This run uses the IHP SG13G2 PDK with a modified .lib file. The gates' delay, capacitance and power values were changed, so the results differ from those of the original IHP SG13G2. The other PDK files (.lef, .gds, wire RC) are unchanged.

File: src/rtl/axil2native_adapter_pkg.sv
// rtl/axil2native_adapter_pkg.sv - shared FSM encoding and AXI response codes
// Contents: state_e (IDLE/WR/RD/BRESP/RRESP, 3-bit), RESP_OKAY, RESP_SLVERR.
package axil2native_adapter_pkg;

  typedef enum logic [2:0] {
    ST_IDLE  = 3'd0,
    ST_WR    = 3'd1,
    ST_RD    = 3'd2,
    ST_BRESP = 3'd3,
    ST_RRESP = 3'd4
  } state_e;

  localparam logic [1:0] RESP_OKAY   = 2'b00;
  localparam logic [1:0] RESP_SLVERR = 2'b10;

endpackage

File: src/rtl/axil2native_adapter.sv
// rtl/axil2native_adapter.sv - AXI4-lite slave to native-interface master bridge
// Ports:
//   clk, resetn            clock, asynchronous active-low reset
//   s_axi_aw* / s_axi_w*   write address / data channels, one-deep buffers each
//   s_axi_b*               write response, always OKAY
//   s_axi_ar*              read address channel, arprot[2] = instruction fetch
//   s_axi_r*               read data / response, always OKAY
//   native_*               single outstanding native request; native_ready is a
//                          one-cycle completion pulse, native_wstrb == 0 means read
module axil2native_adapter
  import axil2native_adapter_pkg::*;
#(
  parameter int DATA_WIDTH = 32,
  parameter int ADDR_WIDTH = 32,
  parameter int STRB_WIDTH = DATA_WIDTH / 8
) (
  input  logic                  clk,
  input  logic                  resetn,
  input  logic                  s_axi_awvalid,
  output logic                  s_axi_awready,
  input  logic [ADDR_WIDTH-1:0] s_axi_awaddr,
  input  logic [2:0]            s_axi_awprot,
  input  logic                  s_axi_wvalid,
  output logic                  s_axi_wready,
  input  logic [DATA_WIDTH-1:0] s_axi_wdata,
  input  logic [STRB_WIDTH-1:0] s_axi_wstrb,
  output logic                  s_axi_bvalid,
  input  logic                  s_axi_bready,
  output logic [1:0]            s_axi_bresp,
  input  logic                  s_axi_arvalid,
  output logic                  s_axi_arready,
  input  logic [ADDR_WIDTH-1:0] s_axi_araddr,
  input  logic [2:0]            s_axi_arprot,
  output logic                  s_axi_rvalid,
  input  logic                  s_axi_rready,
  output logic [DATA_WIDTH-1:0] s_axi_rdata,
  output logic [1:0]            s_axi_rresp,
  output logic                  native_valid,
  output logic                  native_instr,
  input  logic                  native_ready,
  output logic [ADDR_WIDTH-1:0] native_addr,
  output logic [DATA_WIDTH-1:0] native_wdata,
  output logic [STRB_WIDTH-1:0] native_wstrb,
  input  logic [DATA_WIDTH-1:0] native_rdata
);

  state_e                state_q;
  // Low while in reset so every ready output is 0 during reset, not just the state.
  logic                  run_q;

  logic                  aw_full_q;
  logic [ADDR_WIDTH-1:0] aw_addr_q;
  logic                  w_full_q;
  logic [DATA_WIDTH-1:0] w_data_q;
  logic [STRB_WIDTH-1:0] w_strb_q;
  logic                  ar_full_q;
  logic [ADDR_WIDTH-1:0] ar_addr_q;
  logic                  ar_instr_q;

  // Set after a read is served, cleared after a write: under contention the
  // type not served last wins, and the reset value makes read go first.
  logic                  prio_write_q;

  logic                  native_valid_q;
  logic                  native_instr_q;
  logic [ADDR_WIDTH-1:0] native_addr_q;
  logic [DATA_WIDTH-1:0] native_wdata_q;
  logic [STRB_WIDTH-1:0] native_wstrb_q;
  logic                  bvalid_q;
  logic                  rvalid_q;
  logic [DATA_WIDTH-1:0] rdata_q;

  logic aw_hs;
  logic w_hs;
  logic ar_hs;
  logic wr_pend;
  logic rd_pend;
  logic unused_prot;

  assign s_axi_awready = run_q & ~aw_full_q;
  assign s_axi_wready  = run_q & ~w_full_q;
  assign s_axi_arready = run_q & ~ar_full_q;

  assign aw_hs = s_axi_awvalid & s_axi_awready;
  assign w_hs  = s_axi_wvalid & s_axi_wready;
  assign ar_hs = s_axi_arvalid & s_axi_arready;

  assign wr_pend = aw_full_q & w_full_q;
  assign rd_pend = ar_full_q;

  assign s_axi_bvalid = bvalid_q;
  assign s_axi_bresp  = RESP_OKAY;
  assign s_axi_rvalid = rvalid_q;
  assign s_axi_rdata  = rdata_q;
  assign s_axi_rresp  = RESP_OKAY;

  assign native_valid = native_valid_q;
  assign native_instr = native_instr_q;
  assign native_addr  = native_addr_q;
  assign native_wdata = native_wdata_q;
  assign native_wstrb = native_wstrb_q;

  assign unused_prot = ^{s_axi_awprot, s_axi_arprot[1:0]};

  always_ff @(posedge clk or negedge resetn) begin
    if (!resetn) begin
      state_q        <= ST_IDLE;
      run_q          <= 1'b0;
      aw_full_q      <= 1'b0;
      aw_addr_q      <= '0;
      w_full_q       <= 1'b0;
      w_data_q       <= '0;
      w_strb_q       <= '0;
      ar_full_q      <= 1'b0;
      ar_addr_q      <= '0;
      ar_instr_q     <= 1'b0;
      prio_write_q   <= 1'b0;
      native_valid_q <= 1'b0;
      native_instr_q <= 1'b0;
      native_addr_q  <= '0;
      native_wdata_q <= '0;
      native_wstrb_q <= '0;
      bvalid_q       <= 1'b0;
      rvalid_q       <= 1'b0;
      rdata_q        <= '0;
    end else begin
      run_q <= 1'b1;

      // Buffers only load while empty, so these never collide with the
      // clears below (a buffer is full for the whole time it is being served).
      if (aw_hs) begin
        aw_full_q <= 1'b1;
        aw_addr_q <= s_axi_awaddr;
      end
      if (w_hs) begin
        w_full_q <= 1'b1;
        w_data_q <= s_axi_wdata;
        w_strb_q <= s_axi_wstrb;
      end
      if (ar_hs) begin
        ar_full_q  <= 1'b1;
        ar_addr_q  <= s_axi_araddr;
        ar_instr_q <= s_axi_arprot[2];
      end

      case (state_q)
        ST_IDLE: begin
          if (wr_pend && (!rd_pend || prio_write_q)) begin
            prio_write_q <= 1'b0;
            if (w_strb_q == '0) begin
              // Nothing to write: answer immediately without a native access.
              state_q   <= ST_BRESP;
              bvalid_q  <= 1'b1;
              aw_full_q <= 1'b0;
              w_full_q  <= 1'b0;
            end else begin
              state_q        <= ST_WR;
              native_valid_q <= 1'b1;
              native_instr_q <= 1'b0;
              native_addr_q  <= aw_addr_q;
              native_wdata_q <= w_data_q;
              native_wstrb_q <= w_strb_q;
            end
          end else if (rd_pend) begin
            prio_write_q   <= 1'b1;
            state_q        <= ST_RD;
            native_valid_q <= 1'b1;
            native_instr_q <= ar_instr_q;
            native_addr_q  <= ar_addr_q;
            native_wstrb_q <= '0;
          end
        end
        ST_WR: begin
          if (native_ready) begin
            native_valid_q <= 1'b0;
            state_q        <= ST_BRESP;
            bvalid_q       <= 1'b1;
            aw_full_q      <= 1'b0;
            w_full_q       <= 1'b0;
          end
        end
        ST_RD: begin
          if (native_ready) begin
            native_valid_q <= 1'b0;
            state_q        <= ST_RRESP;
            rvalid_q       <= 1'b1;
            rdata_q        <= native_rdata;
            ar_full_q      <= 1'b0;
          end
        end
        ST_BRESP: begin
          if (s_axi_bready) begin
            bvalid_q <= 1'b0;
            state_q  <= ST_IDLE;
          end
        end
        ST_RRESP: begin
          if (s_axi_rready) begin
            rvalid_q <= 1'b0;
            state_q  <= ST_IDLE;
          end
        end
        default: begin
          state_q <= ST_IDLE;
        end
      endcase
    end
  end

endmodule

File: config.mk
export PLATFORM = ihp-sg13g2
export DESIGN_NAME = axil2native_adapter
export DESIGN_NICKNAME = d
export VERILOG_FILES = /design/src/rtl/axil2native_adapter_pkg.sv /design/src/rtl/axil2native_adapter.sv
export SDC_FILE = /design/constraint.sdc
export NUM_CORES = 1
export LEC_CHECK = 0
export ABC_AREA = 1
export BUFFER_PORTS_ARGS = -buffer_cell sg13g2_buf_4
export CAP_MARGIN = 10
export CORE_UTILIZATION = 40
export DETAILED_ROUTE_END_ITERATION = 10
export LIB_FILES = /design/modified/sg13g2_stdcell_typ_1p20V_25C.lib
export PLACE_DENSITY = 0.71
export SYNTH_ARGS = -nofsm -noshare
export SYNTH_HDL_FRONTEND = slang
export SYNTH_SLANG_ARGS = --single-unit
File: constraint.sdc
create_clock -name clk -period 0.8 [get_ports clk]
set_input_delay 0.12 -clock clk [delete_from_list [all_inputs] [get_ports clk]]
set_output_delay 0.12 -clock clk [all_outputs]
set_load 0.005 [all_outputs]
File: ihp-sg13g2_excerpts/config.mk
# From ihp-sg13g2/config.mk (excerpt)
# A value set with ?= is a default, which the design's own settings replace.
export DONT_USE_CELLS += \
sg13g2_lgcp_1 \
sg13g2_sighold \
sg13g2_slgcp_1 \
sg13g2_dfrbp_2
export IO_PLACER_V ?= Metal2
export IO_PLACER_H ?= Metal3
export MIN_ROUTING_LAYER    ?= Metal2
export MAX_ROUTING_LAYER    ?= Metal5
File: ihp-sg13g2_excerpts/tech.lef
# From ihp-sg13g2/lef/sg13g2_tech.lef (excerpt)
LAYER Metal2
  TYPE ROUTING ;
  DIRECTION VERTICAL ;
  PITCH 0.48 ;
  WIDTH 0.20 ;
END Metal2
LAYER Metal3
  TYPE ROUTING ;
  DIRECTION HORIZONTAL ;
  PITCH 0.42 ;
  WIDTH 0.20 ;
END Metal3
LAYER Metal4
  TYPE ROUTING ;
  DIRECTION VERTICAL ;
  PITCH 0.48 ;
  WIDTH 0.20 ;
END Metal4
LAYER Metal5
  TYPE ROUTING ;
  DIRECTION HORIZONTAL ;
  PITCH 0.42 ;
  WIDTH 0.20 ;
END Metal5
# From ihp-sg13g2/lef/sg13g2_stdcell.lef (excerpt)
SITE CoreSite
  CLASS CORE ;
  SIZE 0.48 BY 3.78 ;
END CoreSite
File: ihp-sg13g2_excerpts/setRC.tcl
# From ihp-sg13g2/setRC.tcl (excerpt)
# kohm/um and pF/um, for estimates until the routed wires are extracted.
set_layer_rc -layer Metal2 -resistance 2.53519E-03 -capacitance 1.69121E-04
set_layer_rc -layer Metal3 -resistance 1.54329E-03 -capacitance 1.82832E-04
set_layer_rc -layer Metal4 -resistance 6.31424E-04 -capacitance 1.66454E-04
set_layer_rc -layer Metal5 -resistance 6.84051E-04 -capacitance 8.57431E-05
set_wire_rc -signal -resistance 2.07259E-03 -capacitance 1.73072E-04
set_wire_rc -clock -resistance 2.48603E-03 -capacitance 1.44812E-04
File: ihp-sg13g2_excerpts/modified/cells.lib
/* Modified .lib (not the original IHP SG13G2 values) */
/* Excerpt of the modified library that the flow read. Cells: for some kinds of gate, the type with
   the most total area after synthesis of the first run. Some cells of the worst setup path after
   layout of the first run are included. Some of that path's arcs have their delay table, with only
   the index points near the path's slews and loads. The other tables are samples, cut to their
   first index points. Everything else is left out. */
/* /design/modified/sg13g2_stdcell_typ_1p20V_25C.lib (modified) */
library (sg13g2_stdcell_typ_1p20V_25C) {
  delay_model : table_lookup;
  capacitive_load_unit (1,pf);
  leakage_power_unit : "1pW";
  time_unit : "1ns";
  voltage_unit : "1V";
  nom_voltage : 1.2;
  power_lut_template (POWER_7x7ds1) {
    variable_1 : input_transition_time;
    variable_2 : total_output_net_capacitance;
  }
  lu_table_template (TIMING_DELAY_7x7ds1) {
    variable_1 : input_net_transition;
    variable_2 : total_output_net_capacitance;
  }
  power_lut_template (passive_POWER_7x1ds1) {
    variable_1 : input_transition_time;
  }
  cell (sg13g2_a21oi_1) {
    area : 9.072;
    cell_leakage_power : 68.6862;
    pin (Y) {
      direction : "output";
      function : "!((A1*A2)+B1)";
      max_capacitance : 0.3;
      timing () {
        related_pin : "A1";
        timing_sense : negative_unate;
        timing_type : combinational;
        cell_rise (TIMING_DELAY_7x7ds1) {
          index_1 ("0.0186, 0.0966, 0.174");
          index_2 ("0.001, 0.0234");
          values ( \
            "0.0286152, 0.109009", \
            "0.0443152, 0.128809", \
            "0.0529093, 0.145456" \
          );
        }
      }
    }
    pin (A1) {
      direction : "input";
      capacitance : 0.0039181;
    }
    pin (A2) {
      direction : "input";
      capacitance : 0.00396434;
    }
    pin (B1) {
      direction : "input";
      capacitance : 0.00374178;
    }
  }
  cell (sg13g2_buf_2) {
    area : 9.072;
    pin (X) {
      direction : "output";
      function : "A";
      max_capacitance : 0.6;
      timing () {
        related_pin : "A";
        timing_sense : positive_unate;
        timing_type : combinational;
        cell_fall (TIMING_DELAY_7x7ds1) {
          index_1 ("0.0186, 0.0966, 0.174");
          index_2 ("0.001, 0.0468");
          values ( \
            "0.0427334, 0.0857976", \
            "0.0681301, 0.112104", \
            "0.0848274, 0.130135" \
          );
        }
      }
    }
    pin (A) {
      direction : "input";
      capacitance : 0.00227876;
    }
  }
  cell (sg13g2_buf_8) {
    area : 23.5872;
    cell_leakage_power : 339.418;
    pin (X) {
      direction : "output";
      function : "A";
      max_capacitance : 2.4;
    }
    pin (A) {
      direction : "input";
      capacitance : 0.00745223;
    }
  }
  cell (sg13g2_dfrbpq_1) {
    area : 48.9888;
    cell_leakage_power : 382.887;
    pin (Q) {
      direction : "output";
      function : "IQ";
      max_capacitance : 0.3;
      timing () {
        related_pin : "CLK";
        timing_sense : non_unate;
        timing_type : rising_edge;
        cell_fall (TIMING_DELAY_7x7ds1) {
          index_1 ("0.0186, 0.0966, 0.174");
          index_2 ("0.0234, 0.039, 0.0648");
          values ( \
            "0.148474, 0.173049, 0.21361", \
            "0.175266, 0.199938, 0.240478", \
            "0.193196, 0.217841, 0.258368" \
          );
        }
      }
    }
    pin (CLK) {
      direction : "input";
      capacitance : 0.00299125;
      internal_power () {
        rise_power (passive_POWER_7x1ds1) {
          index_1 ("0.0186, 0.0966");
          values ( \
            "0.0111573, 0.0107671" \
          );
        }
      }
    }
    pin (D) {
      direction : "input";
      capacitance : 0.00153319;
    }
    pin (RESET_B) {
      direction : "input";
      capacitance : 0.00549359;
    }
    ff (IQ,IQN) {
      clear : "RESET_B'";
      clocked_on : "CLK";
      next_state : "D";
    }
  }
  cell (sg13g2_inv_1) {
    area : 5.4432;
    cell_leakage_power : 49.1425;
    pin (Y) {
      direction : "output";
      function : "!(A)";
      max_capacitance : 0.3;
      timing () {
        related_pin : "A";
        timing_sense : negative_unate;
        timing_type : combinational;
        cell_rise (TIMING_DELAY_7x7ds1) {
          index_1 ("0.0186, 0.0966, 0.174");
          index_2 ("0.001, 0.0234");
          values ( \
            "0.0191252, 0.0789541", \
            "0.0370451, 0.118462", \
            "0.0459971, 0.149758" \
          );
        }
      }
    }
    pin (A) {
      direction : "input";
      capacitance : 0.00352696;
    }
  }
  cell (sg13g2_mux2_1) {
    area : 18.144;
    cell_leakage_power : 253.729;
    pin (X) {
      direction : "output";
      function : "(!S*A0)+(S*A1)";
      max_capacitance : 0.3;
      timing () {
        related_pin : "A0";
        timing_sense : positive_unate;
        timing_type : combinational;
        cell_rise (TIMING_DELAY_7x7ds1) {
          index_1 ("0.0186, 0.0966");
          index_2 ("0.001, 0.0234, 0.039");
          values ( \
            "0.0707639, 0.134018, 0.173778", \
            "0.102573, 0.166126, 0.205972" \
          );
        }
      }
      internal_power () {
        related_pin : "S";
        rise_power (POWER_7x7ds1) {
          index_1 ("0.0186, 0.0966");
          index_2 ("0.001, 0.0234");
          values ( \
            "0.00508299, 0.00529613", \
            "0.00503184, 0.00523417" \
          );
        }
      }
    }
    pin (A0) {
      direction : "input";
      capacitance : 0.00278055;
    }
    pin (A1) {
      direction : "input";
      capacitance : 0.00288461;
    }
    pin (S) {
      direction : "input";
      capacitance : 0.00505031;
    }
  }
  cell (sg13g2_nand2_1) {
    area : 7.2576;
    cell_leakage_power : 60.1217;
    pin (Y) {
      direction : "output";
      function : "!(A*B)";
      max_capacitance : 0.3;
    }
    pin (A) {
      direction : "input";
      capacitance : 0.00274163;
    }
    pin (B) {
      direction : "input";
      capacitance : 0.00282921;
    }
  }
  cell (sg13g2_nand2_2) {
    area : 10.8864;
    pin (Y) {
      direction : "output";
      function : "!(A*B)";
      max_capacitance : 0.6;
      timing () {
        related_pin : "A";
        timing_sense : negative_unate;
        timing_type : combinational;
        cell_fall (TIMING_DELAY_7x7ds1) {
          index_1 ("0.0186, 0.0966");
          index_2 ("0.001, 0.0468");
          values ( \
            "0.016933, 0.0783771", \
            "0.0296852, 0.10363" \
          );
        }
      }
    }
    pin (A) {
      direction : "input";
      capacitance : 0.00531204;
    }
    pin (B) {
      direction : "input";
      capacitance : 0.00542747;
    }
  }
  cell (sg13g2_nor2_1) {
    area : 7.2576;
    cell_leakage_power : 53.071;
    pin (Y) {
      direction : "output";
      function : "!(A+B)";
      max_capacitance : 0.3;
    }
    pin (A) {
      direction : "input";
      capacitance : 0.00285824;
    }
    pin (B) {
      direction : "input";
      capacitance : 0.00274392;
    }
  }
  cell (sg13g2_nor2b_2) {
    area : 12.7008;
    pin (Y) {
      direction : "output";
      function : "!(A+!B_N)";
      max_capacitance : 0.6;
      timing () {
        related_pin : "A";
        timing_sense : negative_unate;
        timing_type : combinational;
        cell_rise (TIMING_DELAY_7x7ds1) {
          index_1 ("0.0186, 0.0966, 0.174");
          index_2 ("0.001, 0.0468, 0.078");
          values ( \
            "0.022427, 0.12185, 0.187677", \
            "0.0374529, 0.147637, 0.213567", \
            "0.0450433, 0.17215, 0.23902" \
          );
        }
      }
    }
    pin (A) {
      direction : "input";
      capacitance : 0.00533135;
    }
    pin (B_N) {
      direction : "input";
      capacitance : 0.00251964;
    }
  }
  cell (sg13g2_o21ai_1) {
    area : 9.072;
    cell_leakage_power : 84.8488;
    pin (Y) {
      direction : "output";
      function : "!((A1+A2)*B1)";
      max_capacitance : 0.3;
      timing () {
        related_pin : "A2";
        timing_sense : negative_unate;
        timing_type : combinational;
        cell_rise (TIMING_DELAY_7x7ds1) {
          index_1 ("0.0186, 0.0966");
          index_2 ("0.001, 0.0234");
          values ( \
            "0.0380145, 0.140637", \
            "0.0571333, 0.163795" \
          );
        }
      }
      internal_power () {
        related_pin : "B1";
        rise_power (POWER_7x7ds1) {
          index_1 ("0.0186, 0.0966");
          index_2 ("0.001, 0.0234");
          values ( \
            "0.00167436, 0.0021821", \
            "0.00152273, 0.00194875" \
          );
        }
      }
    }
    pin (A1) {
      direction : "input";
      capacitance : 0.00310183;
    }
    pin (A2) {
      direction : "input";
      capacitance : 0.00307335;
    }
    pin (B1) {
      direction : "input";
      capacitance : 0.00295286;
    }
  }
  cell (sg13g2_tiehi) {
    area : 7.2576;
    cell_leakage_power : 49.3562;
    pin (L_HI) {
      direction : "output";
      function : "1";
    }
  }
}
Results with the modified .lib:
# Word-level counts from Yosys, hierarchy flattened
# Index checks and enable logic that the tools add are counted.
dict set report totals {
  regBits 213
  inputBits 146
  out_inout_bits 111
}
dict set report classes {
  eq_ne 14
  mux 43
  bitwise 11
  reduce_logical 18
}
# cell n
set op_table {}
lappend op_table {{32-bit two-way mux} 3}
lappend op_table {{1-bit two-way mux} 24}
lappend op_table {{3-bit two-way mux} 6}
lappend op_table {{3-bit one-hot mux with 5 select lines} 1}
lappend op_table {{2-bit inequality test (second input constant)} 7}
lappend op_table {{4-bit two-way mux} 3}
lappend op_table {{5-bit AND reduction} 2}
lappend op_table {{3-bit AND reduction} 3}
lappend op_table {{1-bit one-hot mux with 2 select lines} 4}
lappend op_table {{1-bit bitwise AND} 7}
lappend op_table {{3-bit by 2-bit == test with 1-bit output (second input constant)} 2}
lappend op_table {{3-bit inequality test (second input constant)} 2}
lappend op_table {{2-bit nonzero test} 3}
lappend op_table {{4-bit zero test} 1}
lappend op_table {{1-bit inverter} 4}
lappend op_table {{2-bit AND reduction} 2}
lappend op_table {{4-bit AND reduction} 1}
lappend op_table {{3-bit by 1-bit == test with 1-bit output (second input constant)} 1}
lappend op_table {{3-bit == test (second input constant)} 1}
lappend op_table {{3-bit zero test} 1}
lappend op_table {{1-bit one-hot mux with 3 select lines} 1}
lappend op_table {{3-bit nonzero test} 1}
lappend op_table {{2-bit two-way mux} 1}
lappend op_table {{2-bit by 1-bit inequality test with 1-bit output (second input constant)} 1}
lappend op_table {{4 further kinds} 4}

# Depth between registers and ports, before layout
# Gate-level depths: netlist of the first run.
dict set report depth {
  ltp_word 7
  depth_mapped 10
}

# Worst setup path before layout of the first run
# No wires, ideal clock.
dict set report synth_timing {
  path_kind {register -> register}
  start {register state_q[1]}
  end {register native_addr_q[10] (netlist: native_addr[10])}
  arrival_time_ns 0.551
  t_required_ns 0.716
  slack_ns 0.165
  path_stages_with_launch 10
  n_path_buf 3
  cell_sequence {dfrbpq_1 buf_16 nor2_2 nand2_2 nor2b_2 nand2b_2 buf_8 buf_8 nand2_1 o21ai_1}
}
dict set report synth_via {
  elab_chain_cells 2
}
# element line_no
set synth_rtl {}
lappend synth_rtl {{start: declaration} axil2native_adapter.sv:47} ;# state_e state_q;
lappend synth_rtl {{start signal: assignment} axil2native_adapter.sv:107} ;# state_q <= ST_IDLE;
lappend synth_rtl {{start signal: assignment} axil2native_adapter.sv:152} ;# state_q <= ST_BRESP;
lappend synth_rtl {{start signal: assignment} axil2native_adapter.sv:157} ;# state_q <= ST_WR;
lappend synth_rtl {{3-bit zero test} axil2native_adapter.sv:146} ;# case (state_q)
lappend synth_rtl {{3-bit AND reduction (no source line)} n/a}
lappend synth_rtl {{end signal: assignment} axil2native_adapter.sv:160} ;# native_addr_q <= aw_addr_q;
lappend synth_rtl {{end signal: assignment} axil2native_adapter.sv:169} ;# native_addr_q <= ar_addr_q;
lappend synth_rtl {{end: declaration} axil2native_adapter.sv:66} ;# logic [ADDR_WIDTH-1:0] native_addr_q;
# No other way between the ends.
# A chain may end at the register's enable or synchronous reset.

# Worst setup path after layout of the first run
dict set report layout_timing {
  start {register state_q[1]}
  end {register native_addr_q[21] (netlist: native_addr[21])}
}
# Same word-level chain as after synthesis.

# Cells and area after synthesis of the first run, for the excerpt's cell types
# lib_cell n total_area_um2
set synth_cells_by_type {}
lappend synth_cells_by_type {dfrbpq_1 213 10434.6}
lappend synth_cells_by_type {mux2_1 88 1596.7}
lappend synth_cells_by_type {o21ai_1 136 1233.8}
lappend synth_cells_by_type {nand2_1 140 1016.1}
lappend synth_cells_by_type {inv_1 94 511.7}
lappend synth_cells_by_type {buf_8 10 235.9}
lappend synth_cells_by_type {nor2_1 24 174.2}
lappend synth_cells_by_type {a21oi_1 18 163.3}
lappend synth_cells_by_type {buf_2 7 63.5}
lappend synth_cells_by_type {nand2_2 2 21.8}
lappend synth_cells_by_type {nor2b_2 1 12.7}
lappend synth_cells_by_type {tiehi 1 7.3}
lappend synth_cells_by_type {{other types (12)} 70 887.2}
lappend synth_cells_by_type {total 804 16358.6}

# Slew, load and delay along the final worst setup path of the first run
# Loads are pin plus wire capacitance. Wire resistance can move a delay away from a plain table lookup.
dict set report layout_launch {
  path_kind {register -> register}
  launch_clock_arrival_ns 0.1865
}
# lib_cell pins edge_in_out wire_delay_in_ns in_slew_ns fanout load_cap_pF arc_delay_ns
set layout_path_arcs {}
lappend layout_path_arcs {dfrbpq_1 {CLK to Q} {rise to fall} 0.0000 0.0179 6 0.0290 0.1566}
lappend layout_path_arcs {nor2_2 {A to Y} {fall to rise} 0.0006 0.0670 2 0.0092 0.0584}
lappend layout_path_arcs {nand2_2 {A to Y} {rise to fall} 0.0001 0.0429 6 0.0297 0.0615}
lappend layout_path_arcs {nor2b_2 {A to Y} {fall to rise} 0.0004 0.0609 3 0.0158 0.0645}
lappend layout_path_arcs {nand2b_2 {B to Y} {rise to fall} 0.0001 0.0623 8 0.0430 0.0867}
lappend layout_path_arcs {buf_2 {A to X} {fall to fall} 0.0008 0.0871 5 0.0163 0.0796}
lappend layout_path_arcs {buf_2 {A to X} {fall to fall} 0.0001 0.0269 5 0.0214 0.0646}
lappend layout_path_arcs {o21ai_1 {A2 to Y} {fall to rise} 0.0002 0.0313 1 0.0060 0.0640}
dict set report layout_path_end {
  arrival_time_ns 0.8246
  t_required_ns 0.8959
  slack_ns 0.0713
}

Results with the modified .lib:
==> flow_summary.yaml, run 1 <==
outcome:
  status: "completed"
routing:
  wl_metal4_um: 195
  num_vias: 6175
  route.metal3.wl_mm: 14.6
  post-route-drc-count: 0
  postRouteAntennaNets: 0
  first_pass_iters: 4
  wl_per_cell_um: 27.8
  wl_metal2_mm: 17.5
  wirelength_mm: 32.3
  viasPerCell: 5.31
  drt_iter0_drc: 199
setup_path:
  path_delay_family: "simple AND/OR/NAND/NOR gates"
  critPathRequiredTime_ns: 0.90
  crit_slowest_cell: "dfrbpq_1"
  worst_setup_path_end_kind: "flip-flop"
  cp-start-kind: "flip-flop"
  ff2ff_path_depth: 7
  crit_cells: 7
  crit_chain: "nor2_2 > nand2_2 > nor2b_2 > nand2b_2 > buf_2 > buf_2 > o21ai_1"
  r2r-start: "state_q[1]"
  cpMostUsedCell: "buf_2"
  arrival_ns: 0.82
  startpoint: "state_q[1]"
  slowest_delay_ns: 0.16
  cp_num_buf_inv: 2
  critPathKind: "flip-flop to flip-flop"
  cp_max_fo: 8
floorplan:
  tap_cells: 0
  ios: 257
  num_rows: 53
  fp.coreArea_um2: 40400
  floorplan.initialDensity_pct: 40.5
  fp.dieArea_um2: 56300
  chipWidth_um: 237
  die_y_um: 237
place:
  dp_slack_ns: -0.00492
  place_congestion: 0.553
  dp.cells: 1126
  io_buffers: 247
  hpwl_mm: 26.0
  placed_area_um2: 20100
sta:
  finalHoldWorstSlack_ns: 0.0392
  rsz0062_at_grt: "true"
  setup_ws_ns: 0.0713
  skew_ns: 0.00430
  fanout_violations: 0
  fmax_mhz: 1370
  worst_pin_slew_ns: 0.180
  final.setup.tns_ns: 0
  min_period_over_period_pct: 91.1
  hold_viol: 0
  slew_headroom_pct: 92.8
  drv_slew: 0
  min_period_ns: 0.729
  finalSetupViolCount: 0
cells_and_area:
  final_common_cell: "buf_4"
  layout.nets: 1308
  seq_area_um2: 10400
  final_cell_mix: "249 x buf_4, 213 x dfrbpq_1, 137 x nand2_1"
  n_antenna_cell: 0
  fill_cells: 2169
  multiInputGateArea_um2: 4590
  drive_above_1_share_pct: 27.6
  stdcell_count: 1162
  fin_area_um2: 21500
  syn2layout_area_growth_pct: 31.6
  final_core_util_pct: 53.3
power:
  total_power_mw: 39.7
  p_sw_share_pct: 21.4
  p_comb_share_pct: 21.1
  ir_drop_mv: 25.8
  p_seq_share_pct: 58.1
  leakagePower_nw: 1090
  p_switching_mw: 8.52
  power_frac_clock_pct: 20.9
  powerDensity_nw_per_um2: 1850
  p_int_mw: 31.2
cts:
  clkTransAtPathRegs_ns: 0.02
  clk_latency_ns: 0.19
  root_buffer: "buf_8"
  h-tree-depth: 2
  cts_sinks: 213
  cts_buffer_depth: 3
  cts_tree: "done"
  postCtsHoldBufs: 0
  cts_buffers: 32
hold_path:
  whs_path_depth: 2
  holdCritStartpoint: "s_axi_rready"
  hold_class: "primary input to flip-flop"
synthesis:
  synthDominantCellAreaShare_pct: 63.8
  synth_top_area_cell: "dfrbpq_1"
  syn_inst: 804
  yosysSeqAreaShare_pct: 63.8
  synth-seq-cells: 213
  avgSynthCellArea_um2: 20.3
  netlist_area_um2: 16400
  ys_warn_count: 1
  netlist_top_cells_area: "dfrbpq_1 64%, mux2_1 9.8%, o21ai_1 7.5%"
  synth_cell_types: 24
global_routing:
  grt_pass1_vias: 6694
  grt-ovfl-total: 0
  use_metal4_pct: 0
  metal2_usage_pct: 17.6
  track_usage_pct: 7.34
  antenna_found_initial: 0
  grt_pass1_wl_mm: 47.8
  grt_busiest_layer: "Metal2"
  grtUsagemetal3_pct: 12.3
  grt_max_degree: 9
flow_run:
  cap_violations: 0
[layer usage]
layer   vias up  share of wire [%]
Metal5        -                  0
Metal4        0               0.60
Metal3       24                 45
Metal2     2668                 54
Metal1     3483                  -
[state kept, by name, indices dropped and copies added, names as in the netlist, 3 cells and up]
signal and flops:
w_strb_q 4, ar_addr_q 32, native_wdata 32, state_q 3
aw_addr_q 32, native_addr 32, w_data_q 32, native_wstrb 4
s_axi_rdata 32
[path summary, 6_finish.rpt]
path,endpoint,slack (ns)
min in group asynchronous,w_data_q[17],0.20
max in group asynchronous,aw_addr_q[8],0.36
max,native_addr[21],0.07
min,s_axi_rvalid,0.04
max reg2reg,native_addr[21],0.07
min reg2reg,native_wdata[30],0.19
[power groups by stage]
stage          logic [mW]  clock network, mW  registers, mW
2_1_floorplan        4.59                  0           22.7
3_3_place_gp         8.19                  0           23.1
3_5_place_dp         8.43                  0           23.2
4_1_cts              8.48               8.43           23.1
5_1_grt              9.44               8.79           23.5
6_report             8.37               8.30           23.1
[cells in the mapped netlist (all sizes together)]
library cell,count
nand2b,24
tiehi,1
nand2,142
buf,49
dfrbpq,213
a22oi,2
nor2b,3
o21ai,136
tielo,1
nor3,2
nand3,5
a21oi,18
mux2,88
inv,94
nor2,26
[final cells by class]
| class | count | area share [%] |
|---|---|---|
| sequential | 213 | 48.5 |
| tie | 5 | 0.169 |
| clock buffer | 34 | 6.56 |
| multi-input combinational | 446 | 21.3 |
| inverter | 94 | 2.39 |
| timing repair buffer | 370 | 21.1 |
[kinds of logic after synthesis]
kind of cell | after synthesis | share of synthesized area, %
buffers and inverters | 143 | 8.16
and+or+nand+nor | 202 | 9.53
DFF | 213 | 63.8
AOI/OAI and AO/OA | 156 | 8.67
other | 2 | 0.0887
muxes | 88 | 9.76
[what timing repair did]
action,CTS,global route
setup endpoints to repair,2,48
gates resized for setup,1,15
setup buffers,0,2
pin swaps,0,1
Note: power is estimated with default switching activity, not from simulation.
==> inputs of run 2 (changes only) <==
Settings changed: PLACE_DENSITY 0.71 to 0.67.
Results with the modified .lib:
==> run 2 against run 1 <==
Fmax fell by 0.64%. Combinational power is essentially flat. Setup slack worse by 0.0047 ns. Non-clock buffer count stayed put. Sequential share of layout area hardly changed. Clock power is essentially flat. Utilization is essentially flat. Count of clock-buffer cells in the layout unchanged. Total power is 0.32% lower. Wire length shrank 2.8%. Critical path type unchanged.
==> flow_summary.yaml, run 2 (synthesis gave the netlist of run 1 again) <==
setup_path:
  path_delay_family: "simple AND/OR/NAND/NOR gates"
  arrival_ns: 0.84
  worst_setup_path_end_kind: "flip-flop"
  cp_num_buf_inv: 3
  cp-start-kind: "flip-flop"
  cp_max_fo: 8
  slowest_delay_ns: 0.14
  crit_slowest_cell: "dfrbpq_1"
  crit_chain: "nand2_2 > inv_1 > nand2_2 > nor2_1 > nand2b_2 > buf_4 > buf_1 > nand2_1 > o21ai_1"
  cpMostUsedCell: "nand2_2"
  critPathKind: "flip-flop to flip-flop"
  critPathRequiredTime_ns: 0.90
power:
  leakagePower_nw: 1090
  ir_drop_mv: 33.1
  powerDensity_nw_per_um2: 1840
  total_power_mw: 39.6
cts:
  clkTransAtPathRegs_ns: 0.02
  cts_buffer_depth: 3
  root_buffer: "buf_8"
  cts_tree: "done"
  clk_latency_ns: 0.19
  h-tree-depth: 2
  cts_buffers: 32
  cts_sinks: 213
flow_run:
  cap_violations: 0
floorplan:
  tap_cells: 0
  fp.coreArea_um2: 40400
  num_rows: 53
  floorplan.initialDensity_pct: 40.5
  ios: 257
  die_y_um: 237
  chipWidth_um: 237
  fp.dieArea_um2: 56300
global_routing:
  antenna_found_initial: 0
  grt_pass1_vias: 6643
  grt_pass1_wl_mm: 46.9
  track_usage_pct: 7.28
  grt-ovfl-total: 0
  grt_max_degree: 9
outcome:
  status: "completed"
sta:
  fanout_violations: 0
  final.setup.tns_ns: 0
  fmax_mhz: 1360
  worst_pin_slew_ns: 0.174
  min_period_ns: 0.733
  finalSetupViolCount: 0
  min_period_over_period_pct: 91.7
  skew_ns: 0.00380
  drv_slew: 0
  slew_headroom_pct: 93.1
  hold_viol: 0
cells_and_area:
  drive_above_1_share_pct: 27.5
  n_antenna_cell: 0
  stdcell_count: 1162
  syn2layout_area_growth_pct: 31.6
  fin_area_um2: 21500
  final_core_util_pct: 53.3
  final_common_cell: "buf_4"
  final_cell_mix: "249 x buf_4, 213 x dfrbpq_1, 138 x nand2_1"
  layout.nets: 1308
routing:
  postRouteAntennaNets: 0
  viasPerCell: 5.21
  num_vias: 6053
  first_pass_iters: 4
  wl_metal2_mm: 16.5
  wirelength_mm: 31.4
  wl_metal4_um: 107
  post-route-drc-count: 0
  drt_iter0_drc: 293
  wl_per_cell_um: 27.0
  route.metal3.wl_mm: 14.8
hold_path:
  hold_class: "primary input to flip-flop"
place:
  hpwl_mm: 25.4
  dp.cells: 1127
  placed_area_um2: 20100
  place_congestion: 0.551
  io_buffers: 247
## run 2: cell types whose count changed in the layout (fill, tap and decap cells not counted)
cell	before	now
nand2_1	137	138
nand2_2	5	4
buf_1	95	94
inv_2	1	0
inv_1	93	94
buf_2	26	27
## run 2: final cells by class
class	count	area, um2
Inverter	94	512
Timing Repair Buffer	370	4540
Tie cell	5	36.3
Sequential cell	213	10400
Multi-Input combinational cell	446	4580
Fill cell	2194	18900
Clock buffer	34	1410
## run 2: worst paths after layout
| path | start | endpoint | slack (ns) | cells after the start |
|---|---|---|---|---|
| setup / recovery | aw_full_q | native_addr[0] | 0.07 | 9 |
| hold / removal | s_axi_rready | state_q[2] | 0.04 | 2 |
| min in group asynchronous | resetn | aw_addr_q[19] | 0.14 | 2 |
| hold reg to reg | w_data_q[1] | native_wdata[1] | 0.19 | 2 |
| max in group asynchronous | resetn | native_addr[3] | 0.38 | 3 |
| setup reg to reg | aw_full_q | native_addr[0] | 0.07 | 9 |
## run 2: metal layers
layer | up-vias | global-route usage, % | part of all wire, %
Metal5 | - | 0 | 0
Metal1 | 3488 | - | -
Metal2 | 2549 | 16.8 | 53
Metal4 | 0 | 0 | 0.34
Metal3 | 16 | 12.7 | 47
## run 2: per-stage QoR
step,setup slack [ns],hold slack (ns)
2_1_floorplan,0.165,0.167
3_3_place_gp,0.0469,0.181
3_5_place_dp,0.0360,0.182
4_1_cts,0.0320,0.0261
5_1_grt,-0.00259,0.0183
6_report,0.0666,0.0424
## run 2: report_power, final
group	switching [mW]	internal, mW
registers	1.59	21.4
logic	3.88	4.46
clock network	2.92	5.35
## run 2: worst register-to-register path, stage by stage (launching register included)
cell      delay, ns
dfrbpq_1       0.14
nand2_2        0.05
inv_1          0.04
nand2_2        0.04
nor2_1         0.06
nand2b_2       0.10
buf_4          0.09
buf_1          0.07
nand2_1        0.03
o21ai_1        0.03
## run 2: repair_timing
item,CTS,global route
hold buffers,0,0
gates resized for setup,0,7
endpoints found under the setup margin,0,69
setup buffers,0,1
==> inputs of run 3 (changes only) <==
Settings changed: CORE_UTILIZATION 40 to 32, PLACE_DENSITY 0.67 to not set.
Results with the modified .lib:
==> run 3 against run 2 <==
Combinational power is 2% higher. Flip-flop and latch count did not move. Clock power is 0.5% higher. Sequential power about the same. Count of clock-buffer cells in the layout did not move. First-iteration DRC count fell by 25%. Die area up 21%. Wire length up 5.5%. Critical path type unchanged. Largest cell class unchanged. Highest routed layer unchanged.
==> flow_summary.yaml, run 3 (synthesis gave the netlist of run 1 again) <==
outcome:
  status: "completed"
setup_path:
  crit_path_end: "aw_addr_q[25]"
  crit_chain: "inv_1 > nor2_1 > nand2_1 > buf_2 > buf_1 > mux2_1"
  crit_slowest_cell: "mux2_1"
  worst_setup_path_end_kind: "flip-flop"
  arrival_ns: 0.83
  path_delay_family: "buffers and inverters"
  startpoint: "run_q"
  critPathRequiredTime_ns: 0.90
  reg2reg_slack_ns: 0.08
  cp_num_buf_inv: 3
  r2r-start: "run_q"
  slowest_delay_ns: 0.17
  cp_max_fo: 6
  ff2ff_path_depth: 6
  r2r-end: "aw_addr_q[25]"
  critPathKind: "flip-flop to flip-flop"
  cp-start-kind: "flip-flop"
  crit_cells: 6
cts:
  cts_sinks: 213
  cts_buffer_depth: 3
  clk_latency_ns: 0.19
  root_buffer: "buf_8"
  cts_buffers: 32
  clkTransAtPathRegs_ns: 0.02
  h-tree-depth: 2
  cts_tree: "done"
routing:
  wirelength_mm: 33.1
  viasPerCell: 5.35
  wl_per_cell_um: 28.3
  drt_iter0_drc: 219
  first_pass_iters: 4
  postRouteAntennaNets: 0
  num_vias: 6281
  post-route-drc-count: 0
cells_and_area:
  syn2layout_area_growth_pct: 32.3
  seq_area_um2: 10400
  layout.nets: 1319
  fin_area_um2: 21600
  n_antenna_cell: 0
  multiInputGateArea_um2: 4590
  fill_cells: 2978
  final_cell_mix: "248 x buf_4, 213 x dfrbpq_1, 137 x nand2_1"
  drive_above_1_share_pct: 29.0
  final_common_cell: "buf_4"
hold_path:
  hold_class: "primary input to flip-flop"
sta:
  final.setup.tns_ns: 0
  fanout_violations: 0
  rsz0062_at_grt: "false"
  drv_slew: 0
  min_period_over_period_pct: 90.6
  hold_viol: 0
  finalSetupViolCount: 0
  min_period_ns: 0.725
  slew_headroom_pct: 93.2
  fmax_mhz: 1380
  skew_ns: 0.00405
  worst_pin_slew_ns: 0.172
global_routing:
  grt-ovfl-total: 0
  grt_pass1_wl_mm: 49.3
  antenna_found_initial: 0
  grt_pass1_vias: 6812
  grt_max_degree: 9
  track_usage_pct: 6.31
floorplan:
  chipWidth_um: 261
  ios: 257
  fp.dieArea_um2: 68200
  fp.coreArea_um2: 50300
  die_y_um: 261
  tap_cells: 0
  num_rows: 59
  floorplan.initialDensity_pct: 32.5
place:
  hpwl_mm: 26.9
  placed_area_um2: 20200
  io_buffers: 247
  place_congestion: 0.571
power:
  leakagePower_nw: 1600
  ir_drop_mv: 15.9
  powerDensity_nw_per_um2: 1840
flow_run:
  cap_violations: 0
run 3: repair_timing:
action	in CTS	in global routing
pin swaps	0	3
endpoints found under the hold margin	0	0
setup buffers	0	5
hold buffers	0	0
setup endpoints to repair	26	57
gates cloned	0	0
resized for setup	2	10
run 3: where the power goes:
group	switching, mW	internal (mW)
Sequential	1.66	21.4
Combinational	3.94	4.54
Clock	2.97	5.35
Total	8.57	31.3
run 3: cell type report:
type                    count  share of cell area (%)
repair buffers            381                    21.5
inverters                  94                    2.36
multi-input cells         446                    21.2
clock buffers              34                    6.52
tie cells                   5                   0.168
flip-flops and latches    213                    48.2
run 3: worst min path at each step:
stage | start | end | slack, ns | depth (start not counted)
after CTS | s_axi_rready | state_q[2] | 0.02 | 2
after global placement | w_data_q[18] | native_wdata[18] | 0.18 | 2
after detailed placement | w_data_q[8] | native_wdata[8] | 0.18 | 2
after global routing | s_axi_rready | s_axi_rvalid | 0.02 | 2
after floorplan | native_ready | ar_full_q | 0.17 | 1
final | s_axi_rready | state_q[2] | 0.04 | 2
run 3: worst register-to-register path, stage delays in order, from the launching register on:
cell	delay (ns)
dfrbpq_1	0.12
inv_1	0.06
nor2_1	0.04
nand2_1	0.03
buf_2	0.09
buf_1	0.13
mux2_1	0.17
run 3: per-layer routing:
layer | routed length [um] | global-route usage (%) | up-vias | part of all wire, %
Metal2 | 16700 | 14.4 | 2755 | 51
Metal3 | 16200 | 11.1 | 22 | 49
Metal4 | 143 | 0 | 0 | 0.43
Metal1 | - | - | 3504 | -
Metal5 | 0 | 0 | - | 0
run 3: per-stage QoR:
step	util (%)	cells	setup WS, ns	power (mW)	hold slack [ns]
after floorplan	-	807	0.165	27.3	0.167
after global placement	40.1	1134	-0.0682	31.6	0.181
after detailed placement	40.1	1134	-0.0632	31.7	0.183
after CTS	42.9	1168	0.0269	40.2	0.0222
after global routing	43.0	1173	0.00139	41.9	0.0191
final	43.0	1173	0.0754	39.9	0.0391
